--- src/rtl/driver_fire_scheduler.sv ---
// driver_fire_scheduler
//
// Command-driven sequencer that owns every control input of one driver_core.
// It runs in that core's clock_a domain and performs two jobs:
//   * memory write: WR_SETUP -> WR_STROBE -> WR_HOLD, each HOLD_CYCLES long, so
//     the address, data and strobe cross the core's synchronizers cleanly.
//   * refresh sweep: for every index 0..last_row, a normal phase (p=0) and then
//     an inverted phase (p=1). Each phase is SW_SETUP (HOLD_CYCLES),
//     SW_FIRE (pulse_len, 0 counts as 1) and SW_DEAD (dead_len, 0 skips it).
// Selects and inversion change only on entry to SW_SETUP, so output_active is
// never high while they move. An abort during a sweep drains for HOLD_CYCLES.
//
// Ports:
//   clock, reset_n        clock and synchronous active-low reset
//   cmd_valid/cmd_ready   command handshake; ready is high only in IDLE
//   cmd_op                0 = memory write, 1 = sweep
//   cmd_addr, cmd_data    write address / data, loaded at accept
//   cfg_*                 sweep configuration, latched at sweep accept
//   abort                 terminate a running sweep
//   busy, sweep_done      status; sweep_done is a 1-cycle pulse
//   mem_address .. inverter_select   registered driver_core _a controls
module driver_fire_scheduler #(
  parameter int MEM_LENGTH         = 48,
  parameter int MEM_ADDRESS_LENGTH = 6,
  parameter int HOLD_CYCLES        = 4,
  parameter int CNT_WIDTH          = 16
) (
  input  logic                            clock,
  input  logic                            reset_n,
  input  logic                            cmd_valid,
  output logic                            cmd_ready,
  input  logic                            cmd_op,
  input  logic [2*MEM_ADDRESS_LENGTH-1:0] cmd_addr,
  input  logic [15:0]                     cmd_data,
  input  logic [CNT_WIDTH-1:0]            cfg_pulse_len,
  input  logic [CNT_WIDTH-1:0]            cfg_dead_len,
  input  logic [MEM_ADDRESS_LENGTH-1:0]   cfg_last_row,
  input  logic                            cfg_row_col,
  input  logic                            abort,
  output logic                            busy,
  output logic                            sweep_done,
  output logic [2*MEM_ADDRESS_LENGTH-1:0] mem_address,
  output logic                            mem_write_n,
  output logic [MEM_ADDRESS_LENGTH-1:0]   row_select,
  output logic [MEM_ADDRESS_LENGTH-1:0]   col_select,
  output logic [15:0]                     data_in,
  output logic                            row_col_select,
  output logic                            output_active,
  output logic                            inverter_select
);

  localparam int AW = MEM_ADDRESS_LENGTH;
  localparam logic [CNT_WIDTH-1:0] HOLD_M1 = CNT_WIDTH'(HOLD_CYCLES - 1);

  // Reject parameter sets the sequencing cannot honour.
  if (HOLD_CYCLES < 1 || MEM_LENGTH < 1 || MEM_LENGTH > (1 << (2 * MEM_ADDRESS_LENGTH))) begin : g_bad_params
    $error("driver_fire_scheduler: illegal parameter combination");
  end

  typedef enum logic [2:0] {
    ST_IDLE      = 3'd0,
    ST_WR_SETUP  = 3'd1,
    ST_WR_STROBE = 3'd2,
    ST_WR_HOLD   = 3'd3,
    ST_SW_SETUP  = 3'd4,
    ST_SW_FIRE   = 3'd5,
    ST_SW_DEAD   = 3'd6,
    ST_DRAIN     = 3'd7
  } state_t;

  state_t                state_r, state_s;
  logic [CNT_WIDTH-1:0]  cnt_r, cnt_s;
  logic [AW-1:0]         idx_r, idx_s;
  logic                  phase_r, phase_s;
  logic                  axis_r, axis_s;
  logic [AW-1:0]         last_r, last_s;
  logic [CNT_WIDTH-1:0]  pulse_m1_r, pulse_m1_s;
  logic [CNT_WIDTH-1:0]  dead_r, dead_s;
  logic [2*AW-1:0]       addr_r, addr_s;
  logic [15:0]           data_r, data_s;
  logic                  done_s;
  logic                  phase_end_s;

  logic                  cmd_ready_r, busy_r, done_r, wr_n_r, act_r, inv_r, rcs_r;
  logic [AW-1:0]         row_r, col_r;

  assign cmd_ready       = cmd_ready_r;
  assign busy            = busy_r;
  assign sweep_done      = done_r;
  assign mem_address     = addr_r;
  assign data_in         = data_r;
  assign mem_write_n     = wr_n_r;
  assign output_active   = act_r;
  assign row_select      = row_r;
  assign col_select      = col_r;
  assign inverter_select = inv_r;
  assign row_col_select  = rcs_r;

  // Next-state, counter and sweep-bookkeeping logic.
  always_comb begin
    state_s     = state_r;
    cnt_s       = cnt_r;
    idx_s       = idx_r;
    phase_s     = phase_r;
    axis_s      = axis_r;
    last_s      = last_r;
    pulse_m1_s  = pulse_m1_r;
    dead_s      = dead_r;
    addr_s      = addr_r;
    data_s      = data_r;
    done_s      = 1'b0;
    phase_end_s = 1'b0;

    case (state_r)
      ST_IDLE: begin
        // cmd_ready_r is low on the first cycle after reset, so gate on it.
        if (cmd_valid && cmd_ready_r) begin
          cnt_s = HOLD_M1;
          if (cmd_op) begin
            state_s    = ST_SW_SETUP;
            idx_s      = '0;
            phase_s    = 1'b0;
            axis_s     = cfg_row_col;
            last_s     = cfg_last_row;
            // A zero pulse length behaves as one cycle.
            pulse_m1_s = (cfg_pulse_len == '0) ? '0 : cfg_pulse_len - CNT_WIDTH'(1);
            dead_s     = cfg_dead_len;
          end else begin
            state_s = ST_WR_SETUP;
            addr_s  = cmd_addr;
            data_s  = cmd_data;
          end
        end else begin
          cnt_s = '0;
        end
      end
      ST_WR_SETUP: begin
        if (cnt_r == '0) begin
          state_s = ST_WR_STROBE;
          cnt_s   = HOLD_M1;
        end else begin
          cnt_s = cnt_r - CNT_WIDTH'(1);
        end
      end
      ST_WR_STROBE: begin
        if (cnt_r == '0) begin
          state_s = ST_WR_HOLD;
          cnt_s   = HOLD_M1;
        end else begin
          cnt_s = cnt_r - CNT_WIDTH'(1);
        end
      end
      ST_WR_HOLD: begin
        if (cnt_r == '0) begin
          state_s = ST_IDLE;
          cnt_s   = '0;
        end else begin
          cnt_s = cnt_r - CNT_WIDTH'(1);
        end
      end
      ST_SW_SETUP: begin
        if (abort) begin
          state_s = ST_DRAIN;
          cnt_s   = HOLD_M1;
        end else if (cnt_r == '0) begin
          state_s = ST_SW_FIRE;
          cnt_s   = pulse_m1_r;
        end else begin
          cnt_s = cnt_r - CNT_WIDTH'(1);
        end
      end
      ST_SW_FIRE: begin
        if (abort) begin
          state_s = ST_DRAIN;
          cnt_s   = HOLD_M1;
        end else if (cnt_r == '0) begin
          if (dead_r != '0) begin
            state_s = ST_SW_DEAD;
            cnt_s   = dead_r - CNT_WIDTH'(1);
          end else begin
            phase_end_s = 1'b1;
          end
        end else begin
          cnt_s = cnt_r - CNT_WIDTH'(1);
        end
      end
      ST_SW_DEAD: begin
        // Abort has priority even on the very last dead cycle.
        if (abort) begin
          state_s = ST_DRAIN;
          cnt_s   = HOLD_M1;
        end else if (cnt_r == '0) begin
          phase_end_s = 1'b1;
        end else begin
          cnt_s = cnt_r - CNT_WIDTH'(1);
        end
      end
      ST_DRAIN: begin
        if (cnt_r == '0) begin
          state_s = ST_IDLE;
          cnt_s   = '0;
        end else begin
          cnt_s = cnt_r - CNT_WIDTH'(1);
        end
      end
      default: begin
        state_s = ST_IDLE;
        cnt_s   = '0;
      end
    endcase

    // End of a phase: inverted phase next, then next index or finish.
    // The last-index test happens before incrementing so a full-range
    // last_row never wraps.
    if (phase_end_s) begin
      if (!phase_r) begin
        state_s = ST_SW_SETUP;
        cnt_s   = HOLD_M1;
        phase_s = 1'b1;
      end else if (idx_r == last_r) begin
        state_s = ST_IDLE;
        cnt_s   = '0;
        done_s  = 1'b1;
      end else begin
        state_s = ST_SW_SETUP;
        cnt_s   = HOLD_M1;
        idx_s   = idx_r + AW'(1);
        phase_s = 1'b0;
      end
    end else begin
      done_s = 1'b0;
    end
  end

  // State, bookkeeping and registered outputs, all decoded from the next state.
  always_ff @(posedge clock) begin
    if (!reset_n) begin
      state_r     <= ST_IDLE;
      cnt_r       <= '0;
      idx_r       <= '0;
      phase_r     <= 1'b0;
      axis_r      <= 1'b0;
      last_r      <= '0;
      pulse_m1_r  <= '0;
      dead_r      <= '0;
      addr_r      <= '0;
      data_r      <= '0;
      cmd_ready_r <= 1'b0;
      busy_r      <= 1'b0;
      done_r      <= 1'b0;
      wr_n_r      <= 1'b1;
      act_r       <= 1'b0;
      row_r       <= '0;
      col_r       <= '0;
      inv_r       <= 1'b0;
      rcs_r       <= 1'b0;
    end else begin
      state_r     <= state_s;
      cnt_r       <= cnt_s;
      idx_r       <= idx_s;
      phase_r     <= phase_s;
      axis_r      <= axis_s;
      last_r      <= last_s;
      pulse_m1_r  <= pulse_m1_s;
      dead_r      <= dead_s;
      addr_r      <= addr_s;
      data_r      <= data_s;
      cmd_ready_r <= (state_s == ST_IDLE);
      busy_r      <= (state_s != ST_IDLE);
      done_r      <= done_s;
      wr_n_r      <= (state_s != ST_WR_STROBE);
      act_r       <= (state_s == ST_SW_FIRE);
      // idx/phase/axis only move on entry to SW_SETUP, so these do too.
      row_r       <= axis_s ? '0 : idx_s;
      col_r       <= axis_s ? idx_s : '0;
      inv_r       <= phase_s;
      rcs_r       <= axis_s;
    end
  end

endmodule
--- config.mk ---
export PLATFORM = ihp-sg13g2
export DESIGN_NAME = driver_fire_scheduler
export DESIGN_NICKNAME = d
export VERILOG_FILES = /design/src/rtl/driver_fire_scheduler.sv
export SDC_FILE = /design/constraint.sdc
export NUM_CORES = 1
export LEC_CHECK = 0
export BUFFER_PORTS_ARGS = -buffer_cell sg13g2_buf_2
export CELL_PAD_IN_SITES_DETAIL_PLACEMENT = 1
export CELL_PAD_IN_SITES_GLOBAL_PLACEMENT = 2
export CORE_MARGIN = 20
export CORE_UTILIZATION = 40
export CTS_CLUSTER_DIAMETER = 60
export CTS_CLUSTER_SIZE = 8
export DETAILED_ROUTE_END_ITERATION = 8
export GPL_TIMING_DRIVEN = 0
export PLACE_DENSITY = 0.91
export SLEW_MARGIN = 10
export SYNTH_ARGS = -nofsm -noshare
export SYNTH_HDL_FRONTEND = slang
export SYNTH_SLANG_ARGS = --single-unit
export TNS_END_PERCENT = 5
--- constraint.sdc ---
create_clock -name clock -period 3.3 [get_ports clock]
set_clock_uncertainty 0.05 [all_clocks]
set_input_delay 0.495 -clock clock [delete_from_list [all_inputs] [get_ports clock]]
set_output_delay 0.495 -clock clock [all_outputs]
set_load 0.05 [all_outputs]
======== Word level (Yosys, flattened, before mapping) ========
Cells that the tools add are included.
storage, ports and cells
  flip-flop bits (word level) ............. 110
  bits of input ports ..................... 72
  output and inout bits ................... 47
  logic and storage cells ................. 102
cells by class
  $add $sub $neg .......................... 4
  equality and inequality tests ........... 12
  muxes and demuxes ....................... 52
  bitwise logic cells ..................... 2
  reductions and logical operators ........ 15
operators with widths
  kind                                                                      count
  16-bit 2-to-1 mux                                                         11
  16-bit one-hot mux with 6 select lines                                    1
  16-bit by 1-bit subtractor with 16-bit output (second input constant)     3
  3-bit 2-to-1 mux                                                          14
  6-bit 2-to-1 mux                                                          6
  16-bit logical NOT                                                        2
  3-bit one-hot mux with 7 select lines                                     1
  16-bit nonzero test                                                       1
  3-bit equality test (second input constant)                               5
  1-bit 2-to-1 mux                                                          15
  3-bit AND reduction                                                       3
  6-bit by 1-bit adder with 6-bit output (second input constant)            1
  3-bit by 2-bit equality test with 1-bit output (second input constant)    2
  6-bit equality test                                                       1
  3-bit logical NOT                                                         2
  2-bit 2-to-1 mux                                                          3
  2-bit OR reduction                                                        3
  5-bit inequality test (second input constant)                             1
  4-bit inequality test (second input constant)                             1
  2-bit AND reduction                                                       2
  3-bit by 1-bit equality test with 1-bit output (second input constant)    1
  3-bit by 2-bit inequality test with 1-bit output (second input constant)  1
  3-bit nonzero test                                                        1
  1-bit NOT                                                                 2
  other kinds (2)                                                           2

======== Depth between registers and ports, before layout ========
Gate-level depths: netlist (run 1).
  depth in word-level cells ............... 7
  mapped depth ............................ 11

======== Worst setup path before layout (run 1) ========
No wires, ideal clock.
  kind .................................... input -> register
  from .................................... input cfg_pulse_len[4]
  to ...................................... register pulse_m1_r[10]
  arrival ................................. 1.638 ns
  setup slack ............................. 1.489 ns
  cell stages on the path ................. 9
  path buffers ............................ 3
  path through ............................ nor4_1 > nand4_1 > buf_1 > or4_1 > or3_1 > o21ai_1 > buf_2 > buf_2 > o21ai_1
between the ends
  longest elaborated chain between the ends .. 2
  elaborated cells on any way between the ends .. 3
RTL lines
  element                                                                              line  source
  start: declaration                                                                   35    input logic [CNT_WIDTH-1:0] cfg_pulse_len,
  16-bit by 1-bit subtractor with 16-bit output or 16-bit logical NOT (tied branches)  126   pulse_m1_s = (cfg_pulse_len == '0) ? '0 : cfg_pulse_len - CNT_WIDTH'(1);
  16-bit 2-to-1 mux *                                                                  126
  end signal: assignment                                                               264   pulse_m1_r <= pulse_m1_s;
  end: declaration                                                                     77    logic [CNT_WIDTH-1:0] pulse_m1_r, pulse_m1_s;
Every way passes the cells marked *; elsewhere a longest branch is shown, timed or not.
A chain may end at the register's enable or synchronous reset.

======== Worst setup path in the final report (run 1) ========
  from .................................... register cnt_r[0]
  to ...................................... register idx_r[2]
between the ends
  longest elaborated chain between the ends .. 5
  elaborated cells on any way between the ends .. 7
RTL lines
  element                                  line      source
  start: declaration                       72        logic [CNT_WIDTH-1:0] cnt_r, cnt_s;
  start signal: assignment                 259       cnt_r <= cnt_s;
  16-bit logical NOT *                     176, 192
  1-bit 2-to-1 mux (on tied branches)      192, 176
  1-bit 2-to-1 mux (on tied branches)      189, 173
  1-bit one-hot mux with 2 select lines *  114       case (state_r)
  6-bit 2-to-1 mux *                       215       if (phase_end_s) begin
  end signal: assignment                   260       idx_r <= idx_s;
  end: declaration                         73        logic [AW-1:0] idx_r, idx_s;
Marks and branches as above.

==> results of run 1 <==
[area by class of cell]
class | instances | area, sq um | area share (%)
tie | 110 | 798 | 5.66
buffer | 55 | 508 | 3.60
clock buffer | 17 | 749 | 5.31
inverter | 19 | 103 | 0.733
timing repair buffer | 149 | 1290 | 9.18
multi-input combinational | 501 | 5250 | 37.2
clock inverter | 2 | 10.9 | 0.0772
sequential | 110 | 5390 | 38.2
[power by group]
| group | total, mW | internal, mW | switching (mW) |
|---|---|---|---|
| Sequential | 2.07 | 2.00 | 0.0642 |
| Clock | 1.11 | 0.728 | 0.381 |
| Combinational | 1.51 | 0.572 | 0.942 |
[critical path: stages, from the launching register on]
cell and delay (ps):
dfrbpq_1 220, or4_1 210, buf_1 110, or3_1 160
buf_1 150, nor3_1 240, o21ai_1 120, buf_4 130
buf_16 80, buf_1 150, nor3_2 200, mux2_1 200
[cells by family after synthesis]
kind of cell / Yosys count / share of synthesized area, %
flops: 110 / 47.9
buf+inv: 74 / 5.43
simple gates: 301 / 24.7
other cells: 1 / 0.0645
compound gates: 126 / 11.0
mux: 41 / 6.61
xor+xnor: 33 / 4.26
[placed cells by master (no fill, tap or decap)]
cell type and instances:
buf_2 121, dfrbpq_1 110, tiehi 110, nand2_1 88
buf_1 77, o21ai_1 55, nor2_1 49, a21oi_1 45
mux2_1 41, and2_1 40, inv_1 21, nor3_1 18
buf_16 17, xor2_1 17, xnor2_1 16, or4_1 15
a221oi_1 14, nand2b_1 13, nand4_1 13, a22oi_1 11
nor2b_1 10, or3_1 9, or2_1 9, nor4_1 9
nand3_1 7, nor4_2 6, and4_1 6, and3_1 5
buf_8 4, nand2_2 2, buf_4 2, nor3_2 2
a21o_1 1
[per-stage QoR]
| stage | setup slack, ps | util, % |
|---|---|---|
| floorplan | 1490 | - |
| global placement | 1080 | 48.1 |
| finish | 1180 | 51.8 |
| CTS | 1190 | 51.8 |
| detailed placement | 898 | 49.0 |
| global route | 1010 | 51.8 |
[layer usage]
metal	vias up	track usage [%]	wire, microns
Metal2	2503	20.8	14100
Metal4	4	0.166	579
Metal1	2901	-	-
Metal5	-	0	46
Metal3	91	12.9	11800
[final timing paths]
check / slack (ps) / start / to
max reg2reg: 1180 / cnt_r[0]$_SDFF_PN0_ / idx_r[2]$_SDFF_PN0_
min: 240 / pulse_m1_r[7]$_SDFFE_PN0P_ / pulse_m1_r[7]$_SDFFE_PN0P_
max: 1180 / cnt_r[0]$_SDFF_PN0_ / idx_r[2]$_SDFF_PN0_
min reg2reg: 240 / pulse_m1_r[7]$_SDFFE_PN0P_ / pulse_m1_r[7]$_SDFFE_PN0P_
[state kept, by name, indices dropped and copies added, names as in the netlist, 3 cells and up]
name,count
last_r,6
idx_r,6
data_in,16
cnt_r,16
row_select,6
mem_address,12
pulse_m1_r,16
dead_r,16
col_select,6
state_r,3
==> impl_metrics.tcl, run 1 <==
set metrics [dict create \
    fill_cells 1904 \
    cp.arrival_ps 2250 \
    post-cts-setup-buffers 0 \
    nets 1035 \
    grt_overflow 0 \
    fin_total_pwr_mw 4.69 \
    outcome "finished with violations" \
    die_y_microns 208 \
    cts_max_level 4 \
    postSynthAreaPerCell_sq_um 16.4 \
    synth_top_area_share_pct 47.9 \
    grt_pass1_vias 5953 \
    place_congestion 0.515 \
    dp_cells 944 \
    drv_cap 0 \
    max_slew.worst_pin.slew_ps 493 \
    layoutNonFillerInstCount 963 \
    finalSetupViolCount 0 \
    synth_area_leader_cell "dfrbpq_1" \
    drt_iter0_markers 303 \
    die_x_microns 208 \
    final_area_sq_um 14100 \
    reg2regPathDepth 11 \
    power.density_nw_per_um2 333 \
    rsz0062_at_grt "false" \
    dp_hpwl_microns 22000 \
    ys_ff_latch 110 \
    min_path_cells 2 \
    crit_type "reg -> reg" \
    clock_sinks 110 \
    holdWs_ps 241 \
    place_area_sq_um 13300 \
    grt_pass1_wl_microns 40500 \
    tritoncts "done" \
    initial_core_util_pct 41.3 \
    yosysWarnings 1 \
    timing_hold_violations_final 0 \
    hp-class "reg -> reg" \
    ir_drop_v 0.00665 \
    path_clk_slew_ps 30 \
    viasPerCell 5.71 \
    cts-resized-gates 0 \
    fmax_mhz 472 \
    grt_max_degree 17 \
    grt.total_usage_pct 8.24 \
    cp-start-kind "register" \
    drcViolationCount 0 \
    routed_wl_microns 26500 \
    cp_max_fo 8 \
    antenna_found_initial 0 \
    synth_common_cells "dfrbpq_1 (110), nand2_1 (88), o21ai_1 (55)" \
    drive_above_1_share_pct 16.0 \
    period_share_pct 64.2 \
    postSynthCellCount 686 \
    clk_latency_ps 300 \
    endpoint_kind "register" \
    synth.most_common_cell "dfrbpq_1" \
    clock_tree.root_cell "buf_8" \
    synth-seq-area-share_pct 47.9 \
    yosys-top-cells-area "dfrbpq_1 (48%), mux2_1 (6.6%), nand2_1 (5.7%), o21ai_1 (4.4%), a21oi_1 (3.6%)" \
    slew_headroom_pct 80.3 \
    violations "fanout limit" \
    antennaDiodeCount 0 \
    ys_types 33 \
    finalSetupTns_ps 0 \
    finalMaxSlewViolations 0 \
    postRouteAntennaNets 0 \
    first_pass_iters 4 \
    syn_area_sq_um 11300 \
    die_area_sq_um 43200 \
    io_buffers 117 \
    rows 43 \
    crit_required_ps 3430 \
    via_count 5499 \
    cts_buffers 17 \
    syn_to_final_growth_pct 25.3 \
    ys.flop_type "dfrbpq_1" \
    pin_count 119 \
    clockBufferDepth 2 \
    cts_hold_buf 0 \
    tapCellCount 0 \
    coreArea_sq_um 27200 \
    detail_route.wl_per_cell_microns 27.5 \
    p_leak_nw 799 \
    post-route-min-period_ps 2120 \
    drv_fanout 1 \
]
Note: power is estimated with default switching activity, not from simulation.
==> run 2: changes to the inputs <==
--- a/config.mk
+++ b/config.mk
@@ -9,12 +9,12 @@
 export CELL_PAD_IN_SITES_DETAIL_PLACEMENT = 1
 export CELL_PAD_IN_SITES_GLOBAL_PLACEMENT = 2
 export CORE_MARGIN = 20
-export CORE_UTILIZATION = 40
+export CORE_UTILIZATION = 37
 export CTS_CLUSTER_DIAMETER = 60
 export CTS_CLUSTER_SIZE = 8
 export DETAILED_ROUTE_END_ITERATION = 8
 export GPL_TIMING_DRIVEN = 0
-export PLACE_DENSITY = 0.91
+export PLACE_DENSITY = 0.85
 export SLEW_MARGIN = 10
 export SYNTH_ARGS = -nofsm -noshare
 export SYNTH_HDL_FRONTEND = slang
==> constraint.sdc (replaced) <==
create_clock -name clock -period 2 [get_ports clock]
set_clock_uncertainty 0.05 [all_clocks]
set_input_delay 0.3 -clock clock [delete_from_list [all_inputs] [get_ports clock]]
set_output_delay 0.3 -clock clock [all_outputs]
set_load 0.05 [all_outputs]
==> run 2 against run 1 <==
The flow still finishes with violations (fanout limit); die area is 6.5% higher; hold slack got worse by 130 ps; final area grew 0.94%; critical path type unchanged; highest routed layer is now Metal4.
==> impl_metrics.tcl, run 2 (synthesis results as in run 1) <==
set metrics [dict create \
    outcome "finished with violations" \
    violations "fanout limit" \
    clk_latency_ps 310 \
    place_area_sq_um 13300 \
    slew_headroom_pct 81.9 \
    cts_max_level 4 \
    layout_commonest_cell "buf_2" \
    path_clk_slew_ps 30 \
    drcViolationCount 0 \
    grt_overflow 0 \
    grt_pass1_vias 5945 \
    detail_route.wl_per_cell_microns 27.0 \
    cp_max_fo 8 \
    final_cell_mix "buf_2 (128), dfrbpq_1 (110), tiehi (110)" \
    cts_buffers 17 \
    drt_iter0_markers 217 \
    hp-class "in -> reg" \
    viasPerCell 5.51 \
    fmax_mhz 519 \
    fin_util_pct 48.0 \
    wl_metal4_microns 414 \
    finalSetupViolCount 0 \
    clock_tree.root_cell "buf_8" \
    rows 45 \
    tapCellCount 0 \
    place_congestion 0.515 \
    clockBufferDepth 2 \
    timing_hold_violations_final 0 \
    drv_fanout 1 \
    syn_to_final_growth_pct 26.5 \
    endpoint_kind "register" \
    io_buffers 117 \
    postRouteAntennaNets 0 \
    drive_above_1_share_pct 17.4 \
    via_count 5360 \
    die_x_microns 214 \
    p_leak_nw 947 \
    pin_count 119 \
    drv_cap 0 \
    post-route-min-period_ps 1930 \
    die_y_microns 214 \
    wl_metal2_microns 13400 \
    max_slew.worst_pin.slew_ps 453 \
    nets 1045 \
    cp-start-kind "register" \
    period_share_pct 96.3 \
    fill_cells 2081 \
    cts_hold_buf 0 \
    metal3WireLength_microns 12500 \
    clock_sinks 110 \
    antennaDiodeCount 0 \
    dp_hpwl_microns 21400 \
    grt_pass1_wl_microns 40600 \
    first_pass_iters 5 \
    cp.arrival_ps 2060 \
    post-place-ws_ps -213 \
    grt.total_usage_pct 7.77 \
    ir_drop_v 0.00852 \
    routed_wl_microns 26300 \
    crit_type "reg -> reg" \
    antenna_found_initial 0 \
    coreArea_sq_um 29600 \
    finalMaxSlewViolations 0 \
    grt_max_degree 17 \
    power.density_nw_per_um2 550 \
    rsz0062_at_grt "true" \
    crit_required_ps 2130 \
    initial_core_util_pct 38.0 \
    die_area_sq_um 46000 \
    fin_ws_ps 74.1 \
    top_layer_used "Metal4" \
    final_area_sq_um 14200 \
    tritoncts "done" \
]
run 2: changes by cell type in the layout (fill, tap and decap cells not counted), moves of 3 or more:
cell	change
buf_2	+7
buf_1	+3
nor3_2	+3
nor3_1	-3
run 2: final cells by class:
cell class	count	area (sq um)	share of cell area [%]
Buffer	54	504	3.54
Clock buffer	17	749	5.27
Clock inverter	2	10.9	0.0765
Inverter	19	103	0.727
Multi-Input combinational cell	501	5290	37.2
Sequential cell	110	5390	37.9
Tie cell	110	798	5.61
Timing Repair Buffer	160	1380	9.71
run 2: per-layer routing:
layer	GRT usage [%]	vias to the layer above
Metal2	18.6	2399
Metal5	0	-
Metal3	13.0	41
Metal1	-	2920
Metal4	0.0194	0
run 2: final timing paths:
| path | from | endpoint | slack [ps] | depth (start not counted) |
|---|---|---|---|---|
| worst max register to register | cnt_r[10]$_SDFF_PN0_ | col_select[2]$_SDFF_PN0_ | 70 | 9 |
| worst max-delay path | cnt_r[10]$_SDFF_PN0_ | col_select[2]$_SDFF_PN0_ | 70 | 9 |
| worst min-delay path | cfg_dead_len[5] | dead_r[5]$_SDFFE_PN0P_ | 110 | 3 |
| worst min register to register | pulse_m1_r[4]$_SDFFE_PN0P_ | pulse_m1_r[4]$_SDFFE_PN0P_ | 240 | 2 |
run 2: per-stage QoR:
| step | power (mW) | TNS (ps) | std cells | hold slack, ps |
|---|---|---|---|---|
| final | 7.83 | 0 | 973 | 114 |
| after global routing | 8.25 | -26.5 | 973 | 93.9 |
| after CTS | 7.79 | 0 | 962 | 91.1 |
| after detailed placement | 5.91 | -2000 | 944 | 230 |
| after global placement | 5.83 | -276 | 912 | 223 |
| after floorplan | 5.16 | 0 | 795 | 213 |
run 2: worst max-delay path, stage by stage, from the launching register on:
cell and delay (ps):
dfrbpq_1 200, nor4_2 410, nand2_2 190, nor3_2 150, o21ai_1 100, buf_4 120
buf_16 80, buf_2 110, nor3_2 180, mux2_1 210
run 2: repair_timing:
item | in CTS | in global routing
pin swaps | 2 | 7
setup buffers | 0 | 11
endpoints found under the setup margin | 17 | 38
resized for setup | 4 | 10
run 2: report_power, final:
group	switching, mW	internal [mW]	total [mW]
registers	0.103	3.30	3.41
logic	1.60	0.989	2.59
clock network	0.638	1.20	1.84
==> run 3: changes to the inputs <==
--- a/config.mk
+++ b/config.mk
@@ -10,6 +10,7 @@
 export CELL_PAD_IN_SITES_GLOBAL_PLACEMENT = 2
 export CORE_MARGIN = 20
 export CORE_UTILIZATION = 37
+export CTS_BUF_LIST = sg13g2_buf_16
 export CTS_CLUSTER_DIAMETER = 60
 export CTS_CLUSTER_SIZE = 8
 export DETAILED_ROUTE_END_ITERATION = 8
==> run 3 against run 2 <==
The run still ends with fanout limit unresolved; wire length grew 0.11%; core utilization increased by 0.098 points; maximum frequency is 1.6% higher; sequential share of layout area decreased by 0.077 points; worst setup slack better by 30 ps; critical path depth unchanged; final area increased by 0.20%; largest power group unchanged; highest routed layer unchanged.
==> impl_metrics.tcl, run 3 (synthesis results as in run 1) <==
set metrics [dict create \
    outcome "finished with violations" \
    violations "fanout limit" \
    drcViolationCount 0 \
    drive_above_1_share_pct 17.7 \
    tapCellCount 0 \
    cp-start-kind "register" \
    path_clk_slew_ps 30 \
    die_x_microns 214 \
    tritoncts "done" \
    grt.total_usage_pct 7.75 \
    min_to "dead_r[5]$_SDFFE_PN0P_" \
    antenna_found_initial 0 \
    clock_tree.root_cell "buf_16" \
    crit_type "reg -> reg" \
    hold_start "cfg_dead_len[5]" \
    grt_overflow 0 \
    crit_chain "nor4_2 -> nand2_2 -> nor3_2 -> o21ai_1 -> buf_4 -> buf_16 -> buf_4 -> nor3_2 -> mux2_1" \
    grt_pass1_vias 5925 \
    crit_path_top_delay_cell "nor4_2" \
    cts_hold_buf 0 \
    syn_to_final_growth_pct 26.7 \
    viasPerCell 5.54 \
    clk_latency_ps 220 \
    pin_count 119 \
    post-route-min-period_ps 1900 \
    slowest_delay_ps 410 \
    r2r-end "col_select[2]$_SDFF_PN0_" \
    final_cell_mix "buf_2 (129), dfrbpq_1 (110), tiehi (110)" \
    reg2regPathDepth 9 \
    timing.rr.start "cnt_r[10]$_SDFF_PN0_" \
    endpoint_kind "register" \
    rows 45 \
    drt_iter0_markers 233 \
    fin_total_pwr_mw 7.88 \
    power.density_nw_per_um2 553 \
    first_pass_iters 5 \
    die_y_microns 214 \
    cts_buffers 17 \
    layoutNonFillerInstCount 972 \
    place_area_sq_um 13300 \
    drv_fanout 1 \
    period_share_pct 94.8 \
    rsz0062_at_grt "true" \
    hp-class "in -> reg" \
    ir_drop_v 0.0124 \
    slew_headroom_pct 81.8 \
    io_buffers 117 \
    min_path_cells 3 \
    max_slew.worst_pin.slew_ps 457 \
    clock_sinks 110 \
    detail_route.wl_per_cell_microns 27.1 \
    finalMaxSlewViolations 0 \
    fmax_mhz 527 \
    fin_util_pct 48.1 \
    antennaDiodeCount 0 \
    cts_max_level 4 \
    fill_cells 2077 \
    p_leak_nw 947 \
    drv_cap 0 \
    routed_wl_microns 26300 \
    cp.arrival_ps 1940 \
    holdWs_ps 200 \
    crit_required_ps 2050 \
    grt_max_degree 17 \
    die_area_sq_um 46000 \
    timing_hold_violations_final 0 \
    cp_max_fo 8 \
    dp_cells 944 \
    postRouteAntennaNets 0 \
    initial_core_util_pct 38.0 \
    finalSetupViolCount 0 \
    dp_hpwl_microns 21400 \
    final_area_sq_um 14300 \
    grt_pass1_wl_microns 40500 \
    nets 1044 \
    layout_commonest_cell "buf_2" \
    coreArea_sq_um 29600 \
    rrSetupSlack_ps 100 \
    place_congestion 0.515 \
    via_count 5388 \
    clockBufferDepth 2 \
]
-- run 3: worst max-delay path by stage --
stage | start | to | slack [ps] | depth (start not counted)
floorplan | cnt_r[0]$_SDFF_PN0_ | col_select[2]$_SDFF_PN0_ | 380 | 10
global placement | cfg_pulse_len[0] | pulse_m1_r[7]$_SDFFE_PN0P_ | -30 | 10
detailed placement | cfg_pulse_len[0] | pulse_m1_r[10]$_SDFFE_PN0P_ | -210 | 11
CTS | state_r[2]$_SDFF_PN0_ | pulse_m1_r[10]$_SDFFE_PN0P_ | 6 | 12
global route | state_r[1]$_SDFF_PN0_ | col_select[2]$_SDFF_PN0_ | -20 | 11
finish | cnt_r[10]$_SDFF_PN0_ | col_select[2]$_SDFF_PN0_ | 100 | 9
-- run 3: layout make-up --
| cell class | instances | area [sq um] | share of cell area (%) |
|---|---|---|---|
| Clock buffer | 17 | 771 | 5.41 |
| Buffer | 55 | 513 | 3.60 |
| Multi-Input combinational cell | 501 | 5300 | 37.2 |
| Sequential cell | 110 | 5390 | 37.8 |
| Timing Repair Buffer | 158 | 1380 | 9.64 |
| Inverter | 19 | 103 | 0.725 |
| Clock inverter | 2 | 10.9 | 0.0763 |
| Tie cell | 110 | 798 | 5.60 |
-- run 3: critical path: cells and delay by family, from the launching register on --
kind | cells | cell delay [ps]
muxes | 1 | 210
and+or+nand+nor | 4 | 930
DFF | 1 | 200
buffers and inverters | 3 | 290
AOI/OAI and AO/OA | 1 | 100
-- run 3: metrics by stage --
step | TNS [ps] | setup slack, ps
3_5_place_dp | -2000 | -213
2_1_floorplan | 0 | 379
5_1_grt | -29.6 | -17.1
3_3_place_gp | -276 | -30.8
6_report | 0 | 104
4_1_cts | 0 | 6.45
-- run 3: power breakdown --
part	total [mW]	internal, mW	switching (mW)
Combinational	2.60	1.00	1.60
Sequential	3.41	3.31	0.103
Clock	1.87	1.23	0.640
-- run 3: what timing repair did --
item                       4_1_cts  5_1_grt
pin swaps                        2        8
gates resized for setup          4       14
setup buffers                    0        9
setup endpoints to repair       17       38
-- run 3: routing by layer --
| layer | global-route usage (%) | wire length, microns |
|---|---|---|
| Metal4 | 0 | 185 |
| Metal2 | 18.6 | 13700 |
| Metal5 | 0 | 0 |
| Metal3 | 13.0 | 12500 |
